`src/rtl/seg_scan_ctrl.sv`:
```
// seg_scan_ctrl: multi-digit seven-segment scan controller with shift-add-3 BCD.
// Optional macro SEG_LZ_BLANK_EN blanks leading zeros of decimal values.
module seg_scan_ctrl #(
    parameter int DIGITS  = 8,
    parameter int CLK_DIV = 100_000,
    parameter int NUM_SRC = 8,
    localparam int SEL_W  = (NUM_SRC > 1) ? $clog2(NUM_SRC) : 1
) (
    input  logic                 clk,
    input  logic                 rst,
    input  logic [NUM_SRC*32-1:0] src_data,
    input  logic [SEL_W-1:0]     sel,
    input  logic [NUM_SRC-1:0]   dec_mask,
    output logic [7:0]           SEG,
    output logic [DIGITS-1:0]    AN,
    output logic                 busy,
    output logic                 ovf
);

    localparam int CNT_W = (CLK_DIV > 1) ? $clog2(CLK_DIV) : 1;
    localparam int IDX_W = $clog2(DIGITS);
    localparam int DW    = 4 * DIGITS;

    localparam logic [1:0] S_IDLE  = 2'd0;
    localparam logic [1:0] S_LOAD  = 2'd1;
    localparam logic [1:0] S_SHIFT = 2'd2;
    localparam logic [1:0] S_DONE  = 2'd3;

    logic [CNT_W-1:0]  cnt_q, cnt_d;
    logic [IDX_W-1:0]  idx_q, idx_d;
    logic [1:0]        state_q, state_d;
    logic [39:0]       bcd_q, bcd_d;
    logic [31:0]       bin_q, bin_d;
    logic [4:0]        bit_q, bit_d;
    logic              busy_q, busy_d;
    logic              ovf_q, ovf_d;
    logic [DW-1:0]     disp_q, disp_d;
    logic [7:0]        seg_q, seg_d;
    logic [DIGITS-1:0] an_q, an_d;

    logic              tick;
    logic              wrap;
    logic [31:0]       src_sel;
    logic              dec_sel;
    logic [39:0]       bcd_adj;
    logic [3:0]        nib;

    function automatic logic [7:0] seg7(input logic [3:0] n);
        case (n)
            4'h0: seg7 = 8'hC0;
            4'h1: seg7 = 8'hF9;
            4'h2: seg7 = 8'hA4;
            4'h3: seg7 = 8'hB0;
            4'h4: seg7 = 8'h99;
            4'h5: seg7 = 8'h92;
            4'h6: seg7 = 8'h82;
            4'h7: seg7 = 8'hF8;
            4'h8: seg7 = 8'h80;
            4'h9: seg7 = 8'h90;
            4'hA: seg7 = 8'h88;
            4'hB: seg7 = 8'h83;
            4'hC: seg7 = 8'hC6;
            4'hD: seg7 = 8'hA1;
            4'hE: seg7 = 8'h86;
            default: seg7 = 8'h8E;
        endcase
    endfunction

    assign tick = (cnt_q == CNT_W'(CLK_DIV - 1));
    assign wrap = tick && (idx_q == IDX_W'(DIGITS - 1));

    // Prescaler and digit index stepping
    always_comb begin
        cnt_d = tick ? '0 : cnt_q + 1'b1;
        idx_d = idx_q;
        if (tick) begin
            idx_d = wrap ? '0 : idx_q + 1'b1;
        end
    end

    // Source mux; out-of-range select reads as hex zero
    always_comb begin
        src_sel = '0;
        dec_sel = 1'b0;
        for (int k = 0; k < NUM_SRC; k++) begin
            if (sel == SEL_W'(k)) begin
                src_sel = src_data[k*32 +: 32];
                dec_sel = dec_mask[k];
            end
        end
    end

    // Add 3 to every BCD nibble that is 5 or more
    always_comb begin
        bcd_adj = bcd_q;
        for (int n = 0; n < 10; n++) begin
            if (bcd_q[4*n +: 4] >= 4'd5) begin
                bcd_adj[4*n +: 4] = bcd_q[4*n +: 4] + 4'd3;
            end
        end
    end

`ifdef SEG_LZ_BLANK_EN
    logic dmode_q, dmode_d;
`endif

    // Frame sampling and binary-to-BCD converter FSM
    always_comb begin
        state_d = state_q;
        bcd_d   = bcd_q;
        bin_d   = bin_q;
        bit_d   = bit_q;
        busy_d  = busy_q;
        ovf_d   = ovf_q;
        disp_d  = disp_q;
`ifdef SEG_LZ_BLANK_EN
        dmode_d = dmode_q;
`endif
        if (wrap) begin
            if (!dec_sel) begin
                disp_d = src_sel[DW-1:0];
`ifdef SEG_LZ_BLANK_EN
                dmode_d = 1'b0;
`endif
            end else if (state_q == S_IDLE) begin
                state_d = S_LOAD;
                bin_d   = src_sel;
            end
        end
        case (state_q)
            S_LOAD: begin
                bcd_d   = '0;
                bit_d   = 5'd31;
                busy_d  = 1'b1;
                state_d = S_SHIFT;
            end
            S_SHIFT: begin
                bcd_d = {bcd_adj[38:0], bin_q[31]};
                bin_d = {bin_q[30:0], 1'b0};
                if (bit_q == 5'd0) begin
                    state_d = S_DONE;
                end else begin
                    bit_d = bit_q - 1'b1;
                end
            end
            S_DONE: begin
                disp_d  = bcd_q[DW-1:0];
                ovf_d   = |bcd_q[39:DW];
                busy_d  = 1'b0;
                state_d = S_IDLE;
`ifdef SEG_LZ_BLANK_EN
                dmode_d = 1'b1;
`endif
            end
            default: ;
        endcase
    end

    assign nib = disp_q[{idx_q, 2'b00} +: 4];

    // Segment and anode decode for the current digit
    always_comb begin
        an_d  = ~(DIGITS'(1) << idx_q);
        seg_d = seg7(nib);
`ifdef SEG_LZ_BLANK_EN
        if (dmode_q && (idx_q != '0) && ((disp_q >> {idx_q, 2'b00}) == '0)) begin
            seg_d = 8'hFF;
        end
`endif
    end

    // State registers with synchronous reset
    always_ff @(posedge clk) begin
        if (rst) begin
            cnt_q   <= '0;
            idx_q   <= '0;
            state_q <= S_IDLE;
            bcd_q   <= '0;
            bin_q   <= '0;
            bit_q   <= '0;
            busy_q  <= 1'b0;
            ovf_q   <= 1'b0;
            disp_q  <= '0;
            seg_q   <= 8'hFF;
            an_q    <= '1;
`ifdef SEG_LZ_BLANK_EN
            dmode_q <= 1'b0;
`endif
        end else begin
            cnt_q   <= cnt_d;
            idx_q   <= idx_d;
            state_q <= state_d;
            bcd_q   <= bcd_d;
            bin_q   <= bin_d;
            bit_q   <= bit_d;
            busy_q  <= busy_d;
            ovf_q   <= ovf_d;
            disp_q  <= disp_d;
            seg_q   <= seg_d;
            an_q    <= an_d;
`ifdef SEG_LZ_BLANK_EN
            dmode_q <= dmode_d;
`endif
        end
    end

    assign SEG  = seg_q;
    assign AN   = an_q;
    assign busy = busy_q;
    assign ovf  = ovf_q;

endmodule

```
`config.mk`:
```
export PLATFORM = ihp-sg13g2
export DESIGN_NAME = seg_scan_ctrl
export DESIGN_NICKNAME = d
export VERILOG_FILES = /design/src/rtl/seg_scan_ctrl.sv
export SDC_FILE = /design/constraint.sdc
export NUM_CORES = 1
export LEC_CHECK = 0
export BUFFER_PORTS_ARGS = -buffer_cell sg13g2_buf_2
export CAP_MARGIN = 40
export CORE_MARGIN = 25
export CORE_UTILIZATION = 41
export CTS_BUF_LIST = sg13g2_buf_8
export CTS_CLUSTER_SIZE = 8
export DETAILED_ROUTE_END_ITERATION = 7
export GPL_ROUTABILITY_DRIVEN = 0
export GPL_TIMING_DRIVEN = 0
export MAX_ROUTING_LAYER = Metal4
export PLACE_DENSITY = 0.66
export SLEW_MARGIN = 10
export SYNTH_ARGS = -nofsm -noshare
export SYNTH_HDL_FRONTEND = slang
export SYNTH_SLANG_ARGS = --single-unit
```
`constraint.sdc`:
```
create_clock -name clk -period 1.43 [get_ports clk]
set_clock_uncertainty 0.05 [all_clocks]
set_input_delay 0.286 -clock clk [delete_from_list [all_inputs] [get_ports clk]]
set_output_delay 0.286 -clock clk [all_outputs]
set_load 0.01 [all_outputs]
```
Yosys cells after proc, flatten, opt, wreduce, memory -nomap -nowiden --
Memories as Yosys holds them, arrays and structs flattened. A register that Yosys moved wholly into a read port is not among the register bits. Cells that the tools add are included.
Storage, ports and cells: flip-flop bits (word level) 149, ROM bits 112, word-level logic and storage cells 113, memories kept 1
Memory list:
- (name not given) | words 16, width 7, rd ports 1, clocked after Yosys merged registers in 1, write ports 0, line 49 | case (n)
Cells by class: add/subtract/negate cells 13, magnitude comparators 10, equality and inequality tests 14, shift operators 2, muxes and demuxes 43, bitwise gates (word level) 1, reductions and logical operators 17
Operators with widths (number):
- $mux W32 | 15
- $pmux W40 S2 | 1
- $ge A4 B3 Y1 const B | 10
- $add A4 B2 Y4 const B | 9
- $mux W4 | 9
- $shiftx A32 B6 Y4 | 1
- $add A17 B1 Y17 const B | 1
- $eq A17 B17 Y1 const B | 1
- $eq A3 B3 Y1 const B | 5
- $reduce_bool A2 Y1 | 6
- $pmux W5 S2 | 1
- $mux W1 | 8
- $mux W2 | 4
- $not A8 Y8 | 1
- $reduce_or A8 Y1 | 1
- $shl A1 B3 Y8 const A | 1
- $eq A3 B2 Y1 const B | 2
- $mux W3 | 2
- $pmux W2 S3 | 1
- $reduce_and A3 Y1 | 2
- $logic_not A5 Y1 | 1
- $mux W5 | 1
- $sub A5 B1 Y5 const B | 1
- $eq A2 B2 Y1 const B | 2
- 12 further kinds | 14

Logic depth before layout (Yosys ltp) --
Gate-level depths: netlist (run 1).
word-level depth 13, mapped depth 10, gate-level depth less buffers 6

Worst setup path before layout (run 1) --
No wires, ideal clock.
kind input-to-reg, start point input sel[1], end point register disp_q[18], data arrival time 1.357 ns, setup slack -0.099 ns, cell stages on the path 8, buffers on the path 4, path through buf_2 > buf_2 > buf_2 > buf_2 > mux4_1 > mux2_1 > o21ai_1 > o21ai_1
Between the ends: longest elaborated chain between the ends 12, elaborated cells on any way between the ends 29, classes of those cells eq/ne (8); mux (19); reduce/logical (2)
RTL lines:
- from (decl) | line 12 | input logic [SEL_W-1:0] sel,
- $logic_not A3 Y1 | line 86 | if (sel == SEL_W'(k)) begin
- $mux W32 (8 in series) | line 86
- $mux W32 | line 120 | if (!dec_sel) begin
- $mux W32 | line 119 | if (wrap) begin
- $mux W32 | line 130 | case (state_q)
- to (signal assigned) | line 198 | disp_q <= disp_d;
- to (decl) | line 37 | logic [DW-1:0] disp_q, disp_d;
Several ways; a longest one is shown, not always the timed one. The select of a mux whose other input is x is not followed. A chain may end at the register's enable or synchronous reset.

Worst setup path after layout (run 1) --
start point register cnt_q[12], end point register disp_q[18]
Between the ends: longest elaborated chain between the ends 4
RTL lines:
- from (decl) | line 29 | logic [CNT_W-1:0] cnt_q, cnt_d;
- from (signal assigned) | line 190 | cnt_q <= cnt_d;
- $eq A17 B17 Y1 | line 69 | assign tick = (cnt_q == CNT_W'(CLK_DIV - 1));
- $logic_and A1 B1 Y1 | line 70 | assign wrap = tick && (idx_q == IDX_W'(DIGITS - 1));
- $reduce_bool A2 Y1 (no source line)
- $reduce_and A2 Y1 (no source line)
No other way between the ends.

==> metrics.md, run 1 <==
| Metric | Value |
|---|---|
| Outcome | `finished with violations` |
| Violations in the final reports | `fanout limit, setup timing` |
| Largest fanout on the critical path | `8` |
| Pre-CTS setup slack | `-0.9659 ns` |
| Final Hold Viols | `0` |
| Setup repair after global routing missed its margin | `true` |
| Aggregate global-route resource usage | `0.1606` |
| Total length of routed Metal4 wires | `4949 um` |
| Critical path launch point type | `register` |
| Fin util | `0.5882` |
| Wire length after detailed routing | `61450 um` |
| Share of final-layout standard cells stronger than drive strength 1 | `0.2987` |
| Reg clk slew, reported paths | `0.03 ns` |
| Multi-input gate area | `9823 um2` |
| Detailed-routed wire length on Metal3 | `29320 um` |
| Min Clock Period, post-route | `1.578 ns` |
| Pins over their fanout limit | `1` |
| Die Width | `260.4 um` |
| Number of antenna-violating nets in the routed design | `0` |
| Cell Count Post-Placement | `1660` |
| Path type of the worst min-delay path | `register to register` |
| Global-route wire length before repair | `88240 um` |
| Maximum VDD drop | `7426 uV` |
| Die area | `67790 um2` |
| Fill count | `2334` |
| Mean number of vias per cell | `6.271` |
| Total via count in the routed design | `11169` |
| Routed len/inst | `34.50 um` |
| Ports placed on the boundary | `287` |
| Count of buffers from port buffering | `283` |
| Class of the most critical setup path | `register to register` |
| Count of routing violations after the opening detailed-route iteration | `846` |
| Required arrival time at the worst endpoint | `1.56 ns` |
| Worst Setup Slack, final | `-0.1481 ns` |
| Tap cell count | `0` |
| Number of antenna violations at the first check in global routing | `0` |
| Remaining routing DRC violations | `0` |
| Number of violations of the max-capacitance limit | `0` |
| Maximum number of buffers from clock root to sink | `3` |
| Count of H-tree levels built during CTS | `5` |
| Overflow left after global routing | `0` |
| Total of warnings raised by yosys | `2` |
| Final count of negative-setup-slack endpoints | `70` |
| Measured slew at the worst slew-check pin | `0.3186 ns` |
| Hold Buf Count CTS | `0` |
| Effective utilization at floorplan | `0.4161` |
| Synthesized netlist cell count | `1144` |
| Number of unique standard cell types used by synthesis | `34` |
| Root buffer cell | `sg13g2_buf_8` |
| Site Rows | `55` |
| Placed wire-length estimate after detailed placement | `49820 um` |
| Nature of the critical path endpoint | `register` |
| Clock buffers created by TritonCTS | `49` |
| Number of diodes | `0` |
| Detailed-routing wirelength on Metal2 | `27180 um` |
| Mean post-synth cell area | `15.86 um2` |
| Synth Register Bits | `148` |
| Layout Cells excl Fill | `1781` |
| Layout area overhead | `41.38%` |
| Total power density per cell area | `412.0 nW/um2` |
| Largest net degree at the start of global routing | `17` |
| Max-slew violation total from the final report | `0` |
| Via count of the first global-routing pass | `11439` |
| Number of iterations in the first detailed-routing pass | `5` |
| Slew Limit Headroom | `0.8730` |
| Static leakage | `1307 nW` |
| Cell area after synthesis | `18140 um2` |
| Arrival time at the worst endpoint | `1.71 ns` |
| Sequential Area | `7265 um2` |
| Seq/Total Area, Yosys | `0.3997` |
| CTS tree | `built` |
| Max Fclk | `0.6337 GHz` |
| Area of the placeable core | `43610 um2` |
| # nets final | `2040` |
| Skew-Pair Late Insertion Delay | `0.30 ns` |
| Height of the die | `260.4 um` |
| Sinks on Clock Net | `148` |
| Portion of the clock cycle consumed by the worst path in the final layout | `1.104` |
area by class of cell:
class,instances,share of cell area
Tie cell,149,0.04216
Timing Repair Buffer,434,0.1792
Sequential cell,148,0.2832
Inverter,39,0.008983
Multi-Input combinational cell,828,0.3829
Clock inverter,12,0.002546
Buffer,122,0.05595
Clock buffer,49,0.04506
Yosys cell counts (all sizes together):
cell type | n | area share
and2 | 18 | 0.0090
nor4 | 4 | 0.0030
nand2 | 88 | 0.035
or2 | 8 | 0.0040
nand2b | 14 | 0.0070
nand4 | 7 | 0.0042
or4 | 2 | 0.0016
mux4 | 37 | 0.078
o21ai | 101 | 0.051
tiehi | 1 | 0.00040
mux2 | 70 | 0.070
and4 | 1 | 0.00080
buf | 128 | 0.063
a221oi | 19 | 0.015
xnor2 | 8 | 0.0064
a21o | 9 | 0.0063
and3 | 3 | 0.0021
or3 | 3 | 0.0021
nor2b | 23 | 0.012
nand3 | 33 | 0.017
dfrbpq | 148 | 0.40
a22oi | 139 | 0.083
nand3b | 21 | 0.015
xor2 | 22 | 0.018
inv | 39 | 0.012
a21oi | 55 | 0.028
nor3 | 12 | 0.0068
nor2 | 131 | 0.052
per-layer routing:
metal | global-route usage | vias up | part of all wire
Metal1 | - | 5394 | -
Metal2 | 0.2637 | 5186 | 0.44
Metal3 | 0.1959 | 589 | 0.48
Metal4 | 0.01290 | 0 | 0.081
Metal5 | - | - | 0
timing repair:
action,in CTS,in global routing
gates resized for setup,214,47
pin swaps,71,30
setup buffers,55,18
endpoints found under the hold margin,0,0
endpoints found under the setup margin,124,115
cells by family after synthesis:
logic type      share of synthesized area
mux                                0.1477
buf+inv                           0.07452
compound gates                     0.1827
other cells                     0.0004001
simple gates                       0.1709
flops                              0.3997
xor+xnor                          0.02401
state kept, by name (all words and copies together), names as in the netlist, 2 cells and up:
register	count
bcd_q	40
bin_q	32
disp_q	32
cnt_q	17
AN	8
SEG	7
bit_q	5
idx_q	3
state_q	2
power by group:
| group | switching, W | internal, W | total, W |
|---|---|---|---|
| clock network | 0.00136 | 0.00253 | 0.00389 |
| logic | 0.000512 | 0.000579 | 0.00109 |
| registers | 0.00000374 | 0.00559 | 0.00559 |
per-stage QoR:
step | setup TNS (ns) | hold WS [ns] | power (W) | area, um2
floorplan | -0.3414 | 0.2116 | 0.006150 | 19250
global placement | -27.53 | 0.2259 | 0.006560 | 21820
detailed placement | -68.77 | 0.2305 | 0.006616 | 22440
CTS | -5.729 | 0.2368 | 0.01056 | 25430
global route | -12.49 | 0.2542 | 0.01088 | 25650
finish | -7.064 | 0.2372 | 0.01057 | 25650
worst max-delay path, cell delays in order, from the launching register on:
cell             delay, ns
sg13g2_dfrbpq_2       0.21
sg13g2_nor4_2         0.15
sg13g2_nand4_1        0.14
sg13g2_buf_4          0.12
sg13g2_nor3_2         0.17
sg13g2_buf_1          0.13
sg13g2_a21oi_2        0.08
sg13g2_buf_8          0.10
sg13g2_buf_16         0.08
sg13g2_buf_16         0.07
sg13g2_buf_16         0.07
sg13g2_nand3b_1       0.05
sg13g2_o21ai_1        0.06
worst paths after layout:
| kind | startpoint | endpoint | slack (ns) | cells after the start |
|---|---|---|---|---|
| hold reg to reg | bin_q[27] | bin_q[27] | 0.24 | 2 |
| setup / recovery | cnt_q[12] | disp_q[18] | -0.15 | 12 |
| setup reg to reg | cnt_q[12] | disp_q[18] | -0.15 | 12 |
| hold / removal | bin_q[27] | bin_q[27] | 0.24 | 2 |
layout by cell type (no fill, tap or decap), types with 6 or more instances in the layout:
cell type        instances
sg13g2_buf_2           328
sg13g2_buf_1           159
sg13g2_tiehi           149
sg13g2_dfrbpq_1        140
sg13g2_a22oi_1         139
sg13g2_nor2_1          126
sg13g2_o21ai_1         101
sg13g2_buf_8            70
sg13g2_mux2_1           69
sg13g2_nand2_1          49
sg13g2_a21oi_1          46
sg13g2_inv_1            45
sg13g2_nand2_2          39
sg13g2_mux4_1           37
sg13g2_nand3_1          33
sg13g2_buf_4            25
sg13g2_buf_16           23
sg13g2_nor2b_1          22
sg13g2_xor2_1           22
sg13g2_nand3b_1         21
sg13g2_a221oi_1         19
sg13g2_and2_1           17
sg13g2_nand2b_1         14
sg13g2_a21oi_2           9
sg13g2_a21o_1            8
sg13g2_nor3_2            8
sg13g2_xnor2_1           8
sg13g2_dfrbpq_2          8
sg13g2_nand4_1           7
sg13g2_or2_1             6
Power figures use the tool's default switching activity.
==> inputs of run 2 (changes only) <==
Settings changed: RECOVER_POWER from default to 50.
==> run 2 against run 1 <==
The run still ends with fanout limit, setup timing unresolved. First-iteration DRC count grew 5.7%. Power is essentially flat. Sequential power is essentially flat. Sequential share of layout area grew 0.060 points.
==> metrics.md, run 2 (same netlist as run 1, synthesis figures left out) <==
| Metric | Value |
|---|---|
| Worst Setup Slack, final | `-0.1554 ns (was -0.1481 ns)` |
| Placed wire-length estimate after detailed placement | `49820 um (unchanged)` |
| Regs by FF count | `bcd_q x40, bin_q x32, disp_q x32 (unchanged)` |
| Static leakage | `1307 nW (about the same)` |
| Largest fanout on the critical path | `8 (unchanged)` |
| Area of the placeable core | `43610 um2 (unchanged)` |
| Power share of the combinational group | `0.103 (about the same)` |
| Detailed-routing wirelength on Metal2 | `27620 um (was 27180 um)` |
| Max-slew violation total from the final report | `0 (unchanged)` |
| Clock buffers created by TritonCTS | `49 (unchanged)` |
| Required arrival time at the worst endpoint | `1.56 ns (about the same)` |
| Reg clk slew, reported paths | `0.03 ns (about the same)` |
| Total power density per cell area | `413.1 nW/um2 (was 412.0 nW/um2)` |
| Number of violations of the max-capacitance limit | `0 (unchanged)` |
| Max reg flops | `40 (unchanged)` |
| Dpl cell area | `22440 um2 (unchanged)` |
| Longest individual stage delay on the worst path | `0.21 ns (about the same)` |
| Root buffer cell | `sg13g2_buf_8 (unchanged)` |
| Routed len/inst | `34.52 um (was 34.50 um)` |
| Via count of the first global-routing pass | `11439 (unchanged)` |
| Final count of negative-setup-slack endpoints | `71 (was 70)` |
| Layout area overhead | `41.08% (was 41.38%)` |
| Portion of the clock cycle consumed by the worst path in the final layout | `1.109 (was 1.104)` |
| Slew Limit Headroom | `0.8778 (was 0.8730)` |
| Ports placed on the boundary | `287 (unchanged)` |
| Number of antenna-violating nets in the routed design | `0 (unchanged)` |
| Max Fclk | `0.6308 GHz (was 0.6337 GHz)` |
| Post-layout instance area | `25600 um2 (was 25650 um2)` |
| Global-route wire length before repair | `88240 um (unchanged)` |
| Die Width | `260.4 um (unchanged)` |
| Die area | `67790 um2 (unchanged)` |
| Count of routing violations after the opening detailed-route iteration | `894 (was 846)` |
| Pre-CTS setup slack | `-0.9659 ns (unchanged)` |
| Number of diodes | `0 (unchanged)` |
| Mean number of vias per cell | `6.261 (was 6.271)` |
| Outcome | `finished with violations (unchanged)` |
| Sinks on Clock Net | `148 (unchanged)` |
| Height of the die | `260.4 um (unchanged)` |
| Remaining routing DRC violations | `0 (unchanged)` |
| Critical path launch point type | `register (unchanged)` |
| Fraction of power spent switching nets | `0.1776 (was 0.1770)` |
| Maximum number of buffers from clock root to sink | `3 (unchanged)` |
| Maximum VDD drop | `7535 uV (was 7426 uV)` |
| CTS tree | `built (unchanged)` |
| Register bank with the most flops | `bcd_q (unchanged)` |
| Critical Path Slowest Stage Cell | `sg13g2_dfrbpq_2 (unchanged)` |
| Total negative setup slack | `-7.155 ns (was -7.064 ns)` |
| Setup repair after global routing missed its margin | `true (unchanged)` |
| Share of final-layout standard cells stronger than drive strength 1 | `0.2869 (was 0.2987)` |
| Highest routing layer actually used | `Metal4 (unchanged)` |
| Wire length after detailed routing | `61480 um (was 61450 um)` |
| Path type of the worst min-delay path | `register to register (unchanged)` |
| Psw | `0.001879 W (was 0.001871 W)` |
| Count of buffers from port buffering | `283 (unchanged)` |
| Class of the most critical setup path | `register to register (unchanged)` |
| Effective utilization at floorplan | `0.4161 (unchanged)` |
| Clock share of power | `0.368 (about the same)` |
| Leading cell types in the layout, fill and taps excluded | `sg13g2_buf_2 (310), sg13g2_buf_1 (178), sg13g2_tiehi (149) (was sg13g2_buf_2 (328), sg13g2_buf_1 (159), sg13g2_tiehi (149))` |
| Nature of the critical path endpoint | `register (unchanged)` |
| Min Clock Period, post-route | `1.585 ns (was 1.578 ns)` |
| Number of iterations in the first detailed-routing pass | `6 (was 5)` |
| Site Rows | `55 (unchanged)` |
| Detailed-routed wire length on Metal3 | `29380 um (was 29320 um)` |
| Number of antenna violations at the first check in global routing | `0 (unchanged)` |
| Hold Buf Count CTS | `0 (unchanged)` |
| Aggregate global-route resource usage | `0.1606 (unchanged)` |
| Skew-Pair Late Insertion Delay | `0.31 ns (was 0.30 ns)` |
| Arrival time at the worst endpoint | `1.72 ns (was 1.71 ns)` |
| Tap cell count | `0 (unchanged)` |
| Overflow left after global routing | `0 (unchanged)` |
| Pins over their fanout limit | `1 (unchanged)` |
| Cell type with the highest occurrence count on the critical path | `sg13g2_buf_16 (unchanged)` |
| Largest net degree at the start of global routing | `17 (unchanged)` |
| Measured slew at the worst slew-check pin | `0.3063 ns (was 0.3186 ns)` |
| Violations in the final reports | `fanout limit, setup timing (unchanged)` |
| Count of H-tree levels built during CTS | `5 (unchanged)` |
| # nets final | `2040 (unchanged)` |
| Cell Int Power | `0.008695 W (was 0.008697 W)` |
| Leading cell type in the layout, fill and taps excluded | `sg13g2_buf_2 (unchanged)` |
| Final Hold Viols | `0 (unchanged)` |
| Total via count in the routed design | `11150 (was 11169)` |
| Chain of cells forming the critical path | `nor4_2 > nand4_1 > buf_4 > nor3_2 > buf_1 > a21oi_2 > buf_8 > buf_16 > buf_16 > buf_16 > nand3b_1 > o21ai_1 (unchanged)` |
| Power share of the sequential group | `0.529 (about the same)` |
| Total length of routed Metal4 wires | `4478 um (was 4949 um)` |
==> run 2: cell types whose count changed in the layout (fill, tap and decap cells not counted) <==
| cell | before | now |
|---|---|---|
| sg13g2_buf_1 | 159 | 178 |
| sg13g2_inv_2 | 4 | 3 |
| sg13g2_buf_2 | 328 | 310 |
| sg13g2_inv_1 | 45 | 46 |
| sg13g2_nor2_1 | 126 | 127 |
| sg13g2_nor2_2 | 5 | 4 |
| sg13g2_buf_8 | 70 | 69 |
==> run 2: stage by stage <==
| stage | util | cells | hold slack, ns | power [W] |
|---|---|---|---|---|
| 6_report | 0.5870 | 1781 | 0.2372 | 0.01058 |
| 2_1_floorplan | - | 1292 | 0.2116 | 0.006150 |
| 5_1_grt | 0.5870 | 1781 | 0.2542 | 0.01088 |
| 3_3_place_gp | 0.5003 | 1575 | 0.2259 | 0.006560 |
| 4_1_cts | 0.5830 | 1769 | 0.2368 | 0.01056 |
| 3_5_place_dp | 0.5145 | 1660 | 0.2305 | 0.006616 |
==> run 2: power groups by stage <==
| stage | clock network [W] | registers, W | logic, W |
|---|---|---|---|
| 3_3_place_gp | 0 | 0.00564 | 0.000923 |
| 5_1_grt | 0.00412 | 0.00559 | 0.00117 |
| 4_1_cts | 0.00391 | 0.00559 | 0.00107 |
| 6_report | 0.00389 | 0.00559 | 0.00109 |
| 3_5_place_dp | 0 | 0.00564 | 0.000978 |
| 2_1_floorplan | 0 | 0.00564 | 0.000511 |
==> run 2: layer usage <==
layer / global-route usage / vias to the layer above
Metal4: 0.01290 / 0
Metal1: - / 5391
Metal2: 0.2637 / 5227
Metal5: - / -
Metal3: 0.1959 / 532
==> run 2: cell type report <==
class	instances	area, um2
multi-input combinational	828	9820
sequential	148	7265
clock buffer	49	1156
fill	2344	18010
inverter	39	228.6
clock inverter	12	65.32
tie	149	1081
timing repair buffer	434	4547
buffer	122	1435
==> run 2: path summary, 6_finish.rpt <==
path | slack, ns | depth (start not counted) | to | start
setup / recovery | -0.16 | 12 | disp_q[18] | cnt_q[12]
setup reg to reg | -0.16 | 12 | disp_q[18] | cnt_q[12]
hold / removal | 0.24 | 2 | bin_q[27] | bin_q[27]
hold reg to reg | 0.24 | 2 | bin_q[27] | bin_q[27]
==> run 2: timing repair <==
item                                    CTS  global route
gates resized for setup                 214            47
pin swaps                                71            30
setup buffers                            55            18
endpoints found under the setup margin  124           115
==> run 2: worst max-delay path, delay by kind of cell (launching register included) <==
family	cells	cell delay [ns]
and+or+nand+nor	4	0.51
DFF	1	0.21
AOI/OAI and AO/OA	2	0.14
buffers and inverters	6	0.58
==> inputs of run 3 (changes only) <==
Settings changed: PLACE_DENSITY 0.66 to 0.63, SLEW_MARGIN 10 to 0.
Clock period 1.43 ns to 1.6 ns, I/O delays scaled along.
==> run 3 against run 2 <==
The flow still finishes with violations (fanout limit, setup timing). Non-clock buffer count is 26 lower. Final area is 2.0% lower. Final cell count is 1.5% lower. Wire length is 3.2% lower. Critical endpoint is now bin_q[2]. Critical path depth stayed put. Largest cell class unchanged.
==> metrics.md, run 3 (same netlist as run 1, synthesis figures left out) <==
| Metric | Value |
|---|---|
| Maximum number of buffers from clock root to sink | `3 (unchanged)` |
| Total via count in the routed design | `10760 (was 11150)` |
| Count of routing violations after the opening detailed-route iteration | `797 (was 894)` |
| Maximum VDD drop | `8374 uV (was 7535 uV)` |
| # nets final | `2014 (was 2040)` |
| Register bank with the most flops | `bcd_q (unchanged)` |
| Critical path launch point type | `primary input (was register)` |
| Number of violations of the max-capacitance limit | `0 (unchanged)` |
| Effective utilization at floorplan | `0.4161 (unchanged)` |
| Largest fanout on the critical path | `8 (unchanged)` |
| Count of buffers from port buffering | `283 (unchanged)` |
| Number of iterations in the first detailed-routing pass | `5 (was 6)` |
| Static leakage | `1325 nW (was 1307 nW)` |
| Nature of the critical path endpoint | `register (unchanged)` |
| Site Rows | `55 (unchanged)` |
| Portion of the clock cycle consumed by the worst path in the final layout | `1.003` |
| Reg clk slew, reported paths | `0.02 ns (was 0.03 ns)` |
| Source of the critical timing path | `sel[1] (was cnt_q[12])` |
| Path type of the worst min-delay path | `register to register (unchanged)` |
| Outcome | `finished with violations (unchanged)` |
| Required arrival time at the worst endpoint | `1.73 ns (was 1.56 ns)` |
| Cell Count Post-Placement | `1660 (unchanged)` |
| Violations in the final reports | `fanout limit, setup timing (unchanged)` |
| Depth of the worst register-to-register path | `12 (unchanged)` |
| Root buffer cell | `sg13g2_buf_8 (unchanged)` |
| Remaining routing DRC violations | `0 (unchanged)` |
| Arrival time at the worst endpoint | `1.74 ns (was 1.72 ns)` |
| Share of final-layout standard cells stronger than drive strength 1 | `0.2661 (was 0.2869)` |
| Wire length after detailed routing | `59530 um (was 61480 um)` |
| Final Hold Viols | `0 (unchanged)` |
| Setup slack of the most critical reg-to-reg path | `0.02 ns (was -0.16 ns)` |
| Max Fclk | `0.6230 GHz` |
| Layout Cells excl Fill | `1755 (was 1781)` |
| Overflow left after global routing | `0 (unchanged)` |
| Placed wire-length estimate after detailed placement | `49100 um (was 49820 um)` |
| Sinks on Clock Net | `148 (unchanged)` |
| Worst reg2reg path endpoint | `bin_q[14] (was disp_q[18])` |
| Die area | `67790 um2 (unchanged)` |
| Aggregate global-route resource usage | `0.1531 (was 0.1606)` |
| CTS tree | `built (unchanged)` |
| Hold WS | `0.2182 ns (was 0.2372 ns)` |
| Number of antenna violations at the first check in global routing | `0 (unchanged)` |
| Leading cell type in the layout, fill and taps excluded | `sg13g2_buf_2 (unchanged)` |
| Count of H-tree levels built during CTS | `5 (unchanged)` |
| Min Clock Period, post-route | `1.605 ns` |
| Capture point of the worst path | `bin_q[2] (was disp_q[18])` |
| Ports placed on the boundary | `287 (unchanged)` |
| Leading cell types in the layout, fill and taps excluded | `sg13g2_buf_2 (301), sg13g2_buf_1 (165), sg13g2_tiehi (149) (was sg13g2_buf_2 (310), sg13g2_buf_1 (178), sg13g2_tiehi (149))` |
| Final count of negative-setup-slack endpoints | `2 (was 71)` |
| Largest net degree at the start of global routing | `17 (unchanged)` |
| Max-slew violation total from the final report | `0 (unchanged)` |
| Worst reg2reg startpoint | `idx_q[2] (was cnt_q[12])` |
| Slew Limit Headroom | `0.8651 (was 0.8778)` |
| Measured slew at the worst slew-check pin | `0.3382 ns (was 0.3063 ns)` |
| Mean number of vias per cell | `6.131 (was 6.261)` |
| Routed len/inst | `33.92 um (was 34.52 um)` |
| Hold Buf Count CTS | `0 (unchanged)` |
| Height of the die | `260.4 um (unchanged)` |
| Class of the most critical setup path | `primary input to register (was register to register)` |
| Pins over their fanout limit | `1 (unchanged)` |
| Max reg flops | `40 (unchanged)` |
| Skew-Pair Late Insertion Delay | `0.31 ns (about the same)` |
| Area of the placeable core | `43610 um2 (unchanged)` |
| Via count of the first global-routing pass | `11078 (was 11439)` |
| Total negative setup slack | `-0.005562 ns (was -7.155 ns)` |
| Tap cell count | `0 (unchanged)` |
| Worst Setup Slack, final | `-0.005079 ns (was -0.1554 ns)` |
| Total power density per cell area | `374.2 nW/um2 (was 413.1 nW/um2)` |
| Setup repair after global routing missed its margin | `true (unchanged)` |
| Regs by FF count | `bcd_q x40, bin_q x32, disp_q x32 (unchanged)` |
| Number of diodes | `0 (unchanged)` |
| Die Width | `260.4 um (unchanged)` |
| Layout area overhead | `38.24% (was 41.08%)` |
| Clock buffers created by TritonCTS | `49 (unchanged)` |
| Number of antenna-violating nets in the routed design | `0 (unchanged)` |
| Global-route wire length before repair | `84070 um (was 88240 um)` |
[run 3: cell count changes in the layout (fill, tap and decap cells not counted), sizes merged]
cell	previous run	this run
buf	605	579
[run 3: through the flow]
stage               total power [W]  setup WS (ns)  area (um2)    util
floorplan                  0.005494        0.03671       19220       -
global placement           0.005858        -0.3789       21790  0.4996
detailed placement         0.005904        -0.8277       22400  0.5137
CTS                        0.009373       -0.01453       24230  0.5556
global route               0.009666        -0.1090       25080  0.5752
finish                     0.009386      -0.005079       25080  0.5752
[run 3: cell type report]
type,count,area [um2]
tie,149,1081
timing repair buffer,405,4218
clock inverter,12,65.32
inverter,39,223.2
fill,2402,18530
buffer,125,1381
multi-input combinational,828,9700
sequential,148,7258
clock buffer,49,1156
[run 3: power breakdown]
part / total (W) / switching (W) / internal [W]
logic: 0.000956 / 0.000449 / 0.000507
clock network: 0.00343 / 0.00117 / 0.00226
registers: 0.00500 / 0.00000494 / 0.00500
[run 3: worst max-delay path: stages]
cell,delay (ns)
sg13g2_buf_4,0.09
sg13g2_buf_8,0.08
sg13g2_buf_8,0.07
sg13g2_nor2b_1,0.03
sg13g2_mux4_1,0.22
sg13g2_a21o_2,0.18
sg13g2_a221oi_1,0.26
sg13g2_buf_2,0.20
sg13g2_buf_8,0.10
sg13g2_buf_16,0.07
sg13g2_nand2_1,0.05
sg13g2_nand2_1,0.06
[run 3: how the worst min path moves through the flow]
| stage | start | end | slack (ns) | cells after the start |
|---|---|---|---|---|
| 6_report | cnt_q[0] | cnt_q[0] | 0.22 | 1 |
| 5_1_grt | cnt_q[0] | cnt_q[0] | 0.24 | 1 |
| 4_1_cts | cnt_q[0] | cnt_q[0] | 0.23 | 1 |
| 3_5_place_dp | bin_q[27] | bin_q[27] | 0.23 | 2 |
| 3_3_place_gp | bin_q[27] | bin_q[27] | 0.22 | 2 |
| 2_1_floorplan | bin_q[27] | bin_q[27] | 0.21 | 2 |
[run 3: routing by layer]
layer	vias to the layer above	part of all wire	global-route usage	wire [um]
Metal5	-	0	-	0
Metal4	0	0.049	0.004279	2920
Metal3	394	0.49	0.1928	29210
Metal2	5023	0.46	0.2517	27400
Metal1	5343	-	-	-
[run 3: timing repair]
item / CTS / global route
resized for setup: 95 / 98
endpoints found under the setup margin: 106 / 100
pin swaps: 11 / 41
hold endpoints to repair: 0 / 0
cloned: 0 / 0
setup buffers: 17 / 21
